--- src/rtl/mfp_conv_pkg.sv ---
// Shared state encoding and sizing helpers for the conv1d window path.
// Imported by the window generator and its shift register.
package mfp_conv_pkg;

  typedef enum logic [1:0] {
    PRIME  = 2'd0,
    STREAM = 2'd1,
    FLUSH  = 2'd2
  } conv_state_t;

  function automatic int half_of(input int kl);
    return (kl - 1) / 2;
  endfunction

  // Bits needed to hold 0..n-1, never less than one.
  function automatic int clog2w(input int n);
    int w;
    w = 1;
    while ((1 << w) < n) w++;
    return w;
  endfunction

endpackage

--- src/rtl/mfp_win_shiftreg.sv ---
// KERNEL_L-deep pixel shift register; slot KERNEL_L-1 is newest.
// Either broadcasts din to every slot or shifts din in at the top.
module mfp_win_shiftreg
  import mfp_conv_pkg::*;
#(
  parameter int DataW    = 8,
  parameter int KERNEL_L = 5
) (
  input  logic                      clock,
  input  logic                      aclr,
  input  logic                      shift_en,
  input  logic                      load_all_en,
  input  logic [DataW-1:0]          din,
  output logic [DataW*KERNEL_L-1:0] win
);

  logic [DataW-1:0] sr [KERNEL_L];

  always_ff @(posedge clock or posedge aclr) begin
    if (aclr) begin
      for (int i = 0; i < KERNEL_L; i++)
        sr[i] <= '0;
    end else if (load_all_en) begin
      for (int i = 0; i < KERNEL_L; i++)
        sr[i] <= din;
    end else if (shift_en) begin
      for (int i = 0; i < KERNEL_L - 1; i++)
        sr[i] <= sr[i+1];
      sr[KERNEL_L-1] <= din;
    end
  end

  for (genvar g = 0; g < KERNEL_L; g++) begin : g_pack
    assign win[g*DataW +: DataW] = sr[g];
  end

endmodule

--- src/rtl/mfp_conv1d_window.sv ---
// Streaming 1-D window generator with clamp padding at line edges.
// Feeds the parallel MAC one KERNEL_L-tap window per output pixel.
module mfp_conv1d_window
  import mfp_conv_pkg::*;
#(
  parameter int DataW    = 8,
  parameter int KERNEL_L = 5,
  parameter int LINE_W   = 640
) (
  input  logic                      clock,
  input  logic                      aclr,
  input  logic [DataW-1:0]          in_pix,
  input  logic                      in_valid,
  output logic                      in_ready,
  output logic [DataW*KERNEL_L-1:0] out_win,
  output logic                      out_valid,
  input  logic                      out_ready,
  output logic                      out_sol,
  output logic                      out_eol
);

  localparam int HALF = half_of(KERNEL_L);
  localparam int CW   = clog2w(LINE_W);
  localparam int FW   = clog2w((HALF > 1) ? HALF : 1);

  localparam logic [CW-1:0] COL_LAST = CW'(LINE_W - 1);
  localparam logic [CW-1:0] COL_HALF = CW'(HALF);
  localparam logic [FW-1:0] FL_LAST  =
    FW'((HALF > 0) ? HALF - 1 : 0);

  conv_state_t      state;
  logic [CW-1:0]    in_col;
  logic [CW-1:0]    out_col;
  logic [FW-1:0]    fl_cnt;
  logic             adv;
  logic             accept;
  logic             emit;
  logic             flushing;
  logic             load_all;
  logic             shift;
  logic [DataW-1:0] newest;
  logic [DataW-1:0] din;

  assign adv      = !out_valid || out_ready;
  assign flushing = (state == FLUSH);
  assign in_ready = adv && !flushing;
  assign accept   = in_valid && in_ready;
  assign emit     = out_valid && out_ready;
  assign load_all = accept && (state == PRIME);
  assign shift    = (accept && (state == STREAM))
                  || (adv && flushing);

  // Right-edge replicate re-shifts the newest pixel.
  assign newest = out_win[(KERNEL_L-1)*DataW +: DataW];
  assign din    = flushing ? newest : in_pix;

  assign out_sol = out_valid && (out_col == '0);
  assign out_eol = out_valid && (out_col == COL_LAST);

  mfp_win_shiftreg #(
    .DataW    (DataW),
    .KERNEL_L (KERNEL_L)
  ) u_sr (
    .clock       (clock),
    .aclr        (aclr),
    .shift_en    (shift),
    .load_all_en (load_all),
    .din         (din),
    .win         (out_win)
  );

  always_ff @(posedge clock or posedge aclr) begin
    if (aclr) begin
      state     <= PRIME;
      in_col    <= '0;
      fl_cnt    <= '0;
      out_valid <= 1'b0;
    end else begin
      unique case (state)
        PRIME: begin
          if (accept) begin
            out_valid <= (HALF == 0);
            if (LINE_W == 1) begin
              in_col <= '0;
              state  <= PRIME;
            end else begin
              in_col <= CW'(1);
              state  <= STREAM;
            end
          end else if (adv) begin
            out_valid <= 1'b0;
          end
        end
        STREAM: begin
          if (accept) begin
            out_valid <= (in_col >= COL_HALF);
            if (in_col == COL_LAST) begin
              in_col <= '0;
              state  <= (HALF > 0) ? FLUSH : PRIME;
            end else begin
              in_col <= in_col + 1'b1;
            end
          end else if (adv) begin
            out_valid <= 1'b0;
          end
        end
        FLUSH: begin
          if (adv) begin
            out_valid <= 1'b1;
            if (fl_cnt == FL_LAST) begin
              fl_cnt <= '0;
              state  <= PRIME;
            end else begin
              fl_cnt <= fl_cnt + 1'b1;
            end
          end
        end
        default: state <= PRIME;
      endcase
    end
  end

  always_ff @(posedge clock or posedge aclr) begin
    if (aclr) begin
      out_col <= '0;
    end else if (emit) begin
      out_col <= (out_col == COL_LAST) ? '0 : out_col + 1'b1;
    end
  end

endmodule

--- config.mk ---
export PLATFORM = ihp-sg13g2
export DESIGN_NAME = mfp_conv1d_window
export DESIGN_NICKNAME = d
export VERILOG_FILES = /design/src/rtl/mfp_conv_pkg.sv /design/src/rtl/mfp_win_shiftreg.sv /design/src/rtl/mfp_conv1d_window.sv
export SDC_FILE = /design/constraint.sdc
export NUM_CORES = 1
export LEC_CHECK = 0
export BUFFER_PORTS_ARGS = -buffer_cell sg13g2_buf_2
export CAP_MARGIN = 10
export CORE_MARGIN = 24
export CORE_UTILIZATION = 43
export CTS_BUF_LIST = sg13g2_buf_16
export DETAILED_ROUTE_END_ITERATION = 12
export PLACE_DENSITY = 0.76
export SYNTH_ARGS = -nofsm -noshare
export SYNTH_HDL_FRONTEND = slang
export SYNTH_SLANG_ARGS = --single-unit
--- constraint.sdc ---
create_clock -name clock -period 1.3 [get_ports clock]
set_input_delay 0.13 -clock clock [delete_from_list [all_inputs] [get_ports clock]]
set_output_delay 0.13 -clock clock [all_outputs]
set_load 0.02 [all_outputs]
Word level (Yosys, flattened, before mapping)
Cells that the tools add are included.
Widths: inputs -> output; s select.

word-level totals
  flip-flop bits (word level) = 64
  bits of input ports = 12
  output and inout bits = 44

operators by class
  add/sub/neg operators = 3
  reductions and logical operators = 21
  order comparisons = 1
  muxes and demuxes = 20
  equal/unequal tests = 9

operators by type and width
  operator               number
  $mux 40                2
  $mux 10                4
  $add 10x1->10 const B  2
  $eq 10x10->1 const B   2
  $pmux 10 s2            1
  $ge 10x2->1 const B    1
  $logic_not 10->1       1
  $mux 2                 5
  $logic_and 1x1->1      8
  $mux 8                 1
  $ne 2x2->1 const B     4
  $pmux 2 s3             1
  $mux 1                 5
  $reduce_and 5->1       1
  $reduce_and 2->1       2
  $reduce_bool 2->1      2
  $pmux 1 s3             1
  $reduce_and 3->1       1
  $reduce_bool 3->1      1
  $eq 2x1->1 const B     1
  $eq 2x2->1 const B     1
  $logic_not 1->1        2
  $logic_not 2->1        1
  $logic_or 1x1->1       2
  other kinds (2)        2

Depth between registers and ports, before layout
Gate-level depths: netlist of the first run.

  word-level depth = 8
  depth in mapped cells = 6

Cells and area by module
A second synthesis of the first run with hierarchy kept.

unflattened totals
  cells, all modules = 282
  area total of the unflattened synthesis = 6074.6 um^2

modules (own cells, without submodules)
  module             instances  area an instance (um^2)  seq. area each (um^2)  cells an instance
  mfp_win_shiftreg   1          3518.1                   1959.6                 122
  mfp_conv1d_window  1          2556.5                   1175.7                 160

Least setup slack after synthesis of the first run
Ideal clock, no wire load.

  path kind = register -> register
  start point = register out_valid
  end point = register u_sr.sr, in the netlist u_sr.win[12]
  buffers on the path = 2
  period minus slack after synthesis = 1.032 ns
  setup time = 0.122 ns
  arrival time = 0.910 ns
  stages on the path, launching flop included = 7
  setup slack = 0.268 ns
  data required time = 1.178 ns
  cells stage by stage = dfrbpq_1 > nand2b_2 > nand3_1 > buf_2 > buf_4 > mux2_1 > mux2_1

on the way
  longest elaborated chain between the ends = 7
  elaborated cells on any way between the ends = 10

ends and longest elaborated chain
  element                             line                     source
  start, declared                     mfp_conv1d_window.sv:16  output logic out_valid,
  start signal, assigned              mfp_conv1d_window.sv:82  out_valid <= (HALF == 0);
  start signal, assigned              mfp_conv1d_window.sv:96  out_valid <= (in_col >= COL_HALF);
  $logic_not 1->1 *                   mfp_conv1d_window.sv:44  assign adv = !out_valid || out_ready;
  $logic_or 1x1->1 *                  mfp_conv1d_window.sv:44
  $logic_and 1x1->1                   mfp_conv1d_window.sv:46  assign in_ready = adv && !flushing;
  $logic_and 1x1->1                   mfp_conv1d_window.sv:47  assign accept = in_valid && in_ready;
  $logic_and 1x1->1                   mfp_conv1d_window.sv:50  assign shift = (accept && (state == STREAM))
  $logic_or 1x1->1                    mfp_conv1d_window.sv:51  || (adv && flushing);
  $reduce_bool 2->1 (no source line)  n/a
  end signal, assigned by index       mfp_win_shiftreg.sv:25   sr[i] <= din;
  end signal, assigned by index       mfp_win_shiftreg.sv:28   sr[i] <= sr[i+1];
  end signal, assigned by index       mfp_win_shiftreg.sv:29   sr[KERNEL_L-1] <= din;
  end, declared                       mfp_win_shiftreg.sv:17   logic [DataW-1:0] sr [KERNEL_L];

Every way passes the cells marked *; elsewhere a longest branch is shown, timed or not.
A chain may end at the register's enable or synchronous reset.

Worst setup path after layout of the first run
  start point = register out_valid
  end point = register u_sr.sr, in the netlist u_sr.win[31]

The elaborated chain is that of the path after synthesis.

==> metrics.md, run 1 <==
| Metric | Value |
|---|---|
| Pre-antenna DRT Iters | `4` |
| Worst skew pair latency | `0.21 ns` |
| Final Total Pwr | `6994 µW` |
| CTS H-tree depth | `4` |
| Drt initial violations | `between 100 and 150` |
| TritonCTS clock tree | `built` |
| Status | `complete, but fails checks` |
| CP max-delay cell | `dfrbpq_1` |
| Post-Route Utilization | `a little under three fifths` |
| Yosys reg bits | `64` |
| Diode count | `0` |
| Final ANT Viol Nets | `0` |
| Reg2reg path depth | `6` |
| Max Fclk | `859.9 MHz` |
| Post-layout min period | `roughly 1.2 ns` |
| Ys Warns | `1` |
| Min-Delay Path Class | `input pin to flop` |
| Syn Inst Count | `about 290` |
| DR DRC count | `0` |
| Clock sinks | `64` |
| Detailed Place HPWL | `roughly 8000 µm` |
| Via density | `about 6.2` |
| Synthesized area per cell | `between 15 and 20 µm²` |
| Syn Nets | `between 300 and 400` |
| Max-slew violations | `0` |
| Vias | `around 2,400` |
| Cell variety after synth | `30` |
| Peak supply drop | `roughly 9500 µV` |
| Initial Util | `44.68%` |
| GP Congestion | `about 0.50` |
| Commonest cells after routing, fill and taps aside | `dfrbpq_1, buf_2, a21oi_1` |
| Core Region | `12,470 µm²` |
| Failing checks | `fanout limit` |
| Final WL | `10,270 µm` |
| Die Ht | `161.8 µm` |
| CP required | `around 1.4 ns` |
| Die X | `161.8 µm` |
| Leakage | `0.3941 µW` |
| Tap Cells | `0` |
| Vias in the first global route | `~2,500` |
| Total CTS buffers | `17` |
| CP endpoint kind | `flop` |
| Max-Cap Viols | `0` |
| Worst slew margin | `around nine tenths` |
| Endpoints failing setup | `0` |
| Bufs on Longest Clock Path | `2` |
| Die area | `about 26,000 µm²` |
| Mapped cell area | `~5600 µm²` |
| Post-CTS Setup Inserts | `0` |
| Row Count | `29` |
| Wirelength per Cell | `around 27 µm` |
| Worst slew pin tran | `~0.23 ns` |
| Final worst slack | `about 0.14 ns` |
| Final Net Count | `400` |
| Worst hold stages | `2` |
| Total GRT Usage | `~5.5%` |
| Root buffer cell | `buf_16` |
| Power Dens Cells | `1005 nW/µm²` |
| First-pass GRT wire length | `around 16,000 µm` |
| Placement Setup Slack | `around 0.15 ns` |
| Max-fanout violation count | `1` |
| Area grow syn2layout | `24.88%` |
| RSZ-0062 raised after global routing | `no` |
| Most used DFF post-synth | `dfrbpq_1` |
| Cts hold-fix bufs | `0` |
| Critical-path maximum fanout | `8` |
| Worst Path Arrival | `between 1 and 1.5 ns` |
| Final period utilization | `approximately nine tenths` |
| Worst-path clk slew | `roughly 0.020 ns` |
| Crit-path cells | `nor2b_1, a21oi_1, buf_1, buf_1, nor2_1, a21oi_1` |
| Setup TNS | `0 ns` |
| Initial antenna violation count | `0` |
| Remaining Overflow, GRT | `0` |
| Largest net degree at the start of global routing | `17` |
| Port bufs | `55` |
| Share of cells above drive strength 1 | `a little over a fifth` |
| CP Launch Type | `flop` |
| Dpl cells | `approximately 370` |
| Worst Skew | `0.003463 ns` |
| Commonest non-fill, non-tap cell in the layout | `dfrbpq_1` |
| Non-filler cells in the finished layout | `386` |
| Max incr delay on CP | `about 0.25 ns` |
| Sequential area share after synthesis | `around 56%` |
| Number of top-level pins | `56` |
| Post-CTS sizing | `0` |
| Fin. Hold Viols | `0` |
| Worst Setup Path Type | `flop to flop` |
## kinds of logic after synthesis
group / after synthesis / synth area share, %
AO/OA/AOI/OAI: 63 / 10.68
multiplexers: 27 / 8.792
flip-flops: 64 / 56.27
buffers and inverters: 19 / 3.224
AND/OR/NAND/NOR: 109 / 18.17
XOR/XNOR: 11 / 2.866
## final timing paths
kind | startpoint | to | slack [ns]
max in group asynchronous | aclr | u_sr.win[19] | 0.68
setup / recovery | out_valid | u_sr.win[31] | 0.14
min in group asynchronous | aclr | u_sr.win[29] | 0.15
hold / removal | in_pix[6] | u_sr.win[38] | 0.12
hold reg to reg | fl_cnt | fl_cnt | 0.28
setup reg to reg | out_valid | u_sr.win[31] | 0.14
## sequential cells by signal (all words and copies together) (netlist names)
register / count
u_sr.win: 40
out_valid: 1
out_col: 10
state: 2
fl_cnt: 1
in_col: 10
## cell type report
type                            count  area, µm²
Sequential cell                    64       3135
Fill cell                         665       5512
Multi-Input combinational cell    210       2257
Inverter                            4      25.40
Timing Repair Buffer               91      769.3
Clock buffer                       17      771.1
## worst max-delay path: cells and delay by family (launching register included)
family / cells / cell delay (ns)
simple gates: 2 / 0.34
buf+inv: 2 / 0.29
compound gates: 2 / 0.15
flops: 1 / 0.25
## synthesized netlist by cell type (all sizes together), types with 6 or more instances
cell / count / area share (%)
dfrbpq: 64 / 56
a21oi: 52 / 8.5
nor2: 35 / 4.6
mux2: 27 / 8.8
buf: 15 / 2.8
nand3: 14 / 2.3
nand2: 12 / 1.6
and4: 9 / 2.3
nor3: 8 / 1.4
xnor2: 7 / 1.8
nand2b: 6 / 1.1
## metal layers
metal	global-route usage, %	vias up	wire, µm
Metal2	14.68	1078	5866
Metal3	8.123	36	4223
Metal5	0	-	0
Metal1	-	1285	-
Metal4	0	0	184
## where the power goes
group	switching (µW)	internal, µW
combinational	493	447
clock	675	1880
sequential	265	3230
## through the flow
stage	hold slack, ns	instance area [µm²]
finish	0.1221	6958
global route	0.1121	6958
CTS	0.1161	6958
detailed placement	0.2761	6187
global placement	0.2755	6187
floorplan	0.2487	5574
Note: power is estimated with default switching activity, not from simulation.
==> run 2, diff against run 1 <==
CORE_UTILIZATION = 40   (was 43)
PLACE_DENSITY = 0.72   (was 0.76)
==> run 2 against run 1 <==
Net effect: the run still ends with fanout limit unresolved; register-to-register slack improved by 0.02 ns; combinational power increased by 0.5%; clock skew increased by 0.0010 ns; fmax increased by 1.5%; routed wire length increased by 3.2%; highest routed layer is now Metal5; worst hold slack improved by 0.0028 ns; non-clock buffer count decreased by 3; clock power about the same; critical path depth increased by 1.
==> metrics.md, run 2 (synthesis results as in run 1) <==
| Metric | Value |
|---|---|
| WL Metal2 | `5981 µm (+2.0%)` |
| CP endpoint kind | `flop` |
| Worst Skew | `0.004510 ns (+0.001047 ns)` |
| Reg2reg path depth | `7 (+1)` |
| Post-CTS Setup Inserts | `0 (unchanged)` |
| Critical-path maximum fanout | `8 (unchanged)` |
| Area grow syn2layout | `25.53%` |
| Metal3 WL | `4355 µm (+3.1%)` |
| Status | `complete, but fails checks` |
| Peak supply drop | `18,210 µV (+92%)` |
| Share of cells above drive strength 1 | `22.45% (+1.2 points)` |
| Clock sinks | `64 (unchanged)` |
| Root buffer cell | `buf_16` |
| Via density | `6.274 (+0.95%)` |
| Worst slew margin | `91.00% (+0.35 points)` |
| CP max-delay cell | `dfrbpq_1` |
| Wirelength per Cell | `27.67 µm (+4.0%)` |
| Bufs on Longest Clock Path | `2 (unchanged)` |
| Worst-path clk slew | `0.02 ns (about the same)` |
| CP Launch Type | `flop` |
| CP required | `1.38 ns (about the same)` |
| Vias | `2,403 (+0.17%)` |
| TritonCTS clock tree | `built` |
| Post-placement cell area | `6220 µm² (+0.53%)` |
| Failing checks | `fanout limit` |
| Post-layout min period | `1.145 ns (-0.01742 ns)` |
| Max-Cap Viols | `0 (unchanged)` |
| Reg area | `3135 µm² (unchanged)` |
| Final ANT Viol Nets | `0 (unchanged)` |
| Detailed Place HPWL | `8083 µm (+1.3%)` |
| Die X | `166.0 µm (+2.6%)` |
| Final Total Pwr | `7000 µW (about the same)` |
| Min-Delay Path Class | `input pin to flop` |
| Initial antenna violation count | `0 (unchanged)` |
| Layout fillers | `737 (+11%)` |
| Total CTS buffers | `17 (unchanged)` |
| Row Count | `30 (+3.4%)` |
| Tap Cells | `0 (unchanged)` |
| Multi-input gate area | `2261 µm² (+0.16%)` |
| Largest net degree at the start of global routing | `17 (unchanged)` |
| Final Net Count | `397 (-0.75%)` |
| CTS H-tree depth | `4 (unchanged)` |
| Buf/Inv on CP | `3 (+1)` |
| Max reg flops | `40 (unchanged)` |
| Total GRT Usage | `5.443% (-0.068 points)` |
| Finished Cell Area | `6995 µm² (+0.52%)` |
| Worst slew pin tran | `0.2256 ns (-0.008837 ns)` |
| Metal4 Routed Length | `241 µm (+31%)` |
| Number of top-level pins | `56 (unchanged)` |
| Final WL | `10,600 µm (+3.2%)` |
| Crit-path cells | `nand2b_1, a21oi_1, buf_8, buf_8, buf_1, nor2_1, a21oi_1` |
| Leakage | `0.4495 µW (+14%)` |
| Worst Setup Path Type | `flop to flop` |
| Pre-antenna DRT Iters | `4 (unchanged)` |
| Placement Setup Slack | `0.1091 ns (-0.04281 ns)` |
| Die Ht | `166.0 µm (+2.6%)` |
| Max Fclk | `873.0 MHz (+1.5%)` |
| RSZ-0062 raised after global routing | `no` |
| Endpoints failing setup | `0 (unchanged)` |
| DR DRC count | `0 (unchanged)` |
| Vias in the first global route | `2,473 (-1.2%)` |
| First-pass GRT wire length | `17,180 µm (+5.4%)` |
| Final period utilization | `88.11% (-1.3 points)` |
| Worst hold stages | `2 (unchanged)` |
| Max-slew violations | `0 (unchanged)` |
| Max incr delay on CP | `0.24 ns (about the same)` |
| Commonest cells after routing, fill and taps aside | `dfrbpq_1, buf_2, a21oi_1` |
| Max-fanout violation count | `1 (unchanged)` |
| GP Congestion | `0.5059 (+1.4%)` |
| Fin. Hold Viols | `0 (unchanged)` |
| Die area | `27,560 µm² (+5.2%)` |
| Drt initial violations | `91 (-14%)` |
| Cell family with most CP delay | `buffers and inverters` |
| Power Dens Cells | `1001 nW/µm² (-0.43%)` |
| Worst Path Arrival | `1.23 ns (about the same)` |
| Commonest non-fill, non-tap cell in the layout | `dfrbpq_1` |
| Worst skew pair latency | `0.21 ns (about the same)` |
| Post-Route Utilization | `52.45% (-3.3 points)` |
| Final worst slack | `0.1545 ns (+0.01742 ns)` |
| Diode count | `0 (unchanged)` |
| Remaining Overflow, GRT | `0 (unchanged)` |
| Setup TNS | `0 ns (unchanged)` |
| Port bufs | `55 (unchanged)` |
| Initial Util | `41.78% (-2.9 points)` |
| Core Region | `13,340 µm² (+6.9%)` |
| Stages on the worst setup path | `7 (+1)` |
==> run 2: cell count changes in the layout (fill, tap and decap cells not counted), sizes merged <==
cell,delta
buf,-3
==> run 2: repair_timing <==
item	CTS	global route
hold buffers	0	0
resized for setup	0	1
setup endpoints to repair	0	4
==> run 2: power breakdown <==
part	switching [µW]	internal [µW]
Clock	671	1880
Sequential	272	3230
Combinational	491	454
Total	1430	5570
==> run 2: through the flow <==
step	hold slack, ns	instances
2_1_floorplan	0.2487	293
3_3_place_gp	0.2802	366
3_5_place_dp	0.2853	366
4_1_cts	0.1093	383
5_1_grt	0.1045	383
6_report	0.1249	383
==> run 2: routing by layer <==
layer | global-route usage [%] | vias up | share of wire (%)
Metal3 | 7.789 | 42 | 41
Metal4 | 0 | 3 | 2.3
Metal1 | - | 1275 | -
Metal2 | 14.77 | 1083 | 56
Metal5 | 0 | - | 0.19
==> run 2: path summary, 6_finish.rpt <==
path                            startpoint            to  slack (ns)
max in group asynchronous             aclr      state[0]        0.74
min in group asynchronous             aclr  u_sr.win[32]        0.18
worst max-delay path              state[1]  u_sr.win[23]        0.15
worst min-delay path             in_pix[6]  u_sr.win[38]        0.12
worst min register to register      fl_cnt        fl_cnt        0.29
worst max register to register    state[1]  u_sr.win[23]        0.15
==> run 2: layout make-up <==
cell class | count | area share [%]
timing repair buffer | 88 | 11.47
multi-input combinational | 210 | 32.32
clock buffer | 17 | 11.02
inverter | 4 | 0.3632
sequential | 64 | 44.82
==> run 3, diff against run 2 <==
MAX_ROUTING_LAYER = Metal4   (was unset)
PLACE_DENSITY = 0.69   (was 0.72)
clock period = 1.15 ns   (was 1.3 ns; I/O delays follow)
==> run 3 against run 2 <==
Net effect: via count increased by 1.2%; sequential cell count unchanged; routed wire length decreased by 1.1%; cell area increased by 1.7%; largest cell class unchanged; clock skew increased by 0.00090 ns; core utilization increased by 0.90 points; worst setup slack got worse by 0.039 ns; the run still ends with fanout limit unresolved; largest power group unchanged.
==> metrics.md, run 3 (synthesis results as in run 1) <==
| Metric | Value |
|---|---|
| Power Dens Cells | `1116 nW/µm² (+12%)` |
| Pre-antenna DRT Iters | `4 (unchanged)` |
| Switching portion of total power | `20.61% (+0.14 points)` |
| Worst-path clk slew | `0.02 ns (about the same)` |
| Total CTS buffers | `17 (unchanged)` |
| Tap Cells | `0 (unchanged)` |
| Clock sinks | `64 (unchanged)` |
| Share of cells above drive strength 1 | `24.30% (+1.8 points)` |
| Leakage | `0.4427 µW (-1.5%)` |
| Worst Skew | `0.005407 ns (+0.0008971 ns)` |
| Number of top-level pins | `56 (unchanged)` |
| Cell family with most CP delay | `simple AND/OR/NAND/NOR gates` |
| Worst Setup Path Type | `flop to flop` |
| TritonCTS clock tree | `built` |
| CP Launch Type | `flop` |
| Diode count | `0 (unchanged)` |
| Cts hold-fix bufs | `0 (unchanged)` |
| RSZ-0062 raised after global routing | `no` |
| Remaining Overflow, GRT | `0 (unchanged)` |
| Max-Cap Viols | `0 (unchanged)` |
| Status | `complete, but fails checks` |
| Root buffer cell | `buf_16` |
| Buf/Inv on CP | `1 (-2)` |
| Endpoints failing setup | `0 (unchanged)` |
| Seq pwr share | `49.8% (-0.3 points)` |
| Final Total Pwr | `7942 µW (+13%)` |
| Initial antenna violation count | `0 (unchanged)` |
| Max reg flops | `40 (unchanged)` |
| Die area | `27,560 µm² (unchanged)` |
| Dpl cells | `379 (+3.6%)` |
| CP endpoint kind | `flop` |
| Die Ht | `166.0 µm (unchanged)` |
| Commonest cells after routing, fill and taps aside | `buf_2, dfrbpq_1, a21oi_1` |
| Core Region | `13,340 µm² (unchanged)` |
| Worst slew margin | `90.99% (about the same)` |
| Hold path start | `in_pix[6]` |
| GP Congestion | `0.6262 (+24%)` |
| Initial Util | `41.78% (unchanged)` |
| Reg2reg path depth | `4 (-3)` |
| CP required | `1.24 ns (-0.14 ns)` |
| Post-layout min period | `1.035 ns (-0.1108 ns)` |
| Vias | `2,433 (+1.2%)` |
| Total GRT Usage | `7.442% (+2.0 points)` |
| Max-fanout violation count | `1 (unchanged)` |
| CP max-delay cell | `buf_1` |
| Layout fillers | `731 (-0.81%)` |
| Drt initial violations | `115 (+26%)` |
| Comb pwr share | `13.6% (about the same)` |
| Largest net degree at the start of global routing | `17 (unchanged)` |
| Commonest non-fill, non-tap cell in the layout | `buf_2` |
| Critical-path maximum fanout | `6 (-2)` |
| Reg2Reg Setup Slack | `0.12 ns (-0.04 ns)` |
| Peak supply drop | `12,220 µV (-33%)` |
| Non-filler cells in the finished layout | `395 (+3.1%)` |
| Post-placement cell area | `6329 µm² (+1.8%)` |
| Sw power | `1637 µW (+14%)` |
| CTS H-tree depth | `4 (unchanged)` |
| Via density | `6.159 (-1.8%)` |
| Die X | `166.0 µm (unchanged)` |
| First-pass GRT wire length | `17,230 µm (+0.29%)` |
| Worst skew pair latency | `0.21 ns (about the same)` |
| Final Net Count | `409 (+3.0%)` |
| Final ANT Viol Nets | `0 (unchanged)` |
| Worst Path Arrival | `1.12 ns (-0.11 ns)` |
| Wirelength per Cell | `26.54 µm (-4.1%)` |
| Row Count | `30 (unchanged)` |
| Internal | `6305 µW (+13%)` |
| Post-CTS Setup Inserts | `0 (unchanged)` |
| Worst R2R End | `u_sr.win[37]` |
| Worst hold endpoint | `u_sr.win[38]` |
| Setup TNS | `0 ns (unchanged)` |
| Worst hold stages | `2 (unchanged)` |
| Crit-path cells | `nand2b_2, nor2_1, buf_1, mux2_1` |
| Part of the power in the clock network | `36.6% (+0.2 points)` |
| Min-Delay Path Class | `input pin to flop` |
| Max-slew violations | `0 (unchanged)` |
| RR Startpoint | `state[1]` |
| Port bufs | `55 (unchanged)` |
| Finished Cell Area | `7114 µm² (+1.7%)` |
| Bufs on Longest Clock Path | `2 (unchanged)` |
| Worst slew pin tran | `0.2258 ns (+0.0002422 ns)` |
| Fin. Hold Viols | `0 (unchanged)` |
| Final period utilization | `89.97% (+1.9 points)` |
| Hold Slack | `0.1116 ns (-0.01330 ns)` |
| Area grow syn2layout | `27.68%` |
| Vias in the first global route | `2,589 (+4.7%)` |
| DR DRC count | `0 (unchanged)` |
| Max Fclk | `966.5 MHz (+11%)` |
| Detailed Place HPWL | `8006 µm (-0.96%)` |
| Failing checks | `fanout limit` |
| Max incr delay on CP | `0.22 ns (-0.02 ns)` |
| Final WL | `10,480 µm (-1.1%)` |
-- run 3: repair_timing --
| item | 4_1_cts | 5_1_grt |
|---|---|---|
| cloned | 0 | 0 |
| resized for setup | 0 | 6 |
| endpoints found under the setup margin | 2 | 33 |
-- run 3: how the worst max path moves through the flow --
stage                   endpoint  depth (start not counted)      start
finish              u_sr.win[37]                          4   state[1]
global route        u_sr.win[10]                          7   state[1]
CTS                      out_eol                          5  out_valid
detailed placement  u_sr.win[10]                          7  out_valid
global placement     u_sr.win[1]                          7  out_valid
floorplan           u_sr.win[12]                          6  out_valid
-- run 3: area by class of cell --
| type | count | area (µm²) | area share [%] |
|---|---|---|---|
| clock buffer | 17 | 771.1 | 10.84 |
| timing repair buffer | 100 | 907.2 | 12.75 |
| sequential | 64 | 3137 | 44.10 |
| multi-input combinational | 210 | 2273 | 31.96 |
| inverter | 4 | 25.40 | 0.3571 |
-- run 3: power by group through the flow --
stage	Sequential, µW	Clock, µW	Combinational, µW
6_report	3960	2900	1080
4_1_cts	3960	2930	1100
3_5_place_dp	3970	0	1100
2_1_floorplan	4090	0	479
5_1_grt	4020	3020	1200
3_3_place_gp	3960	0	1080
-- run 3: per-layer routing --
metal	vias up	routed length [µm]	global-route usage, %
Metal1	1300	-	-
Metal2	1117	6058	13.97
Metal3	16	4359	8.149
Metal4	0	63	0
Metal5	-	0	-
-- run 3: per-stage QoR --
stage               utilization [%]  setup slack [ns]
floorplan                         -            0.1176
global placement              47.46           0.09792
detailed placement            47.46           0.02832
CTS                           53.18           0.02637
global route                  53.35          0.007255
finish                        53.35            0.1154
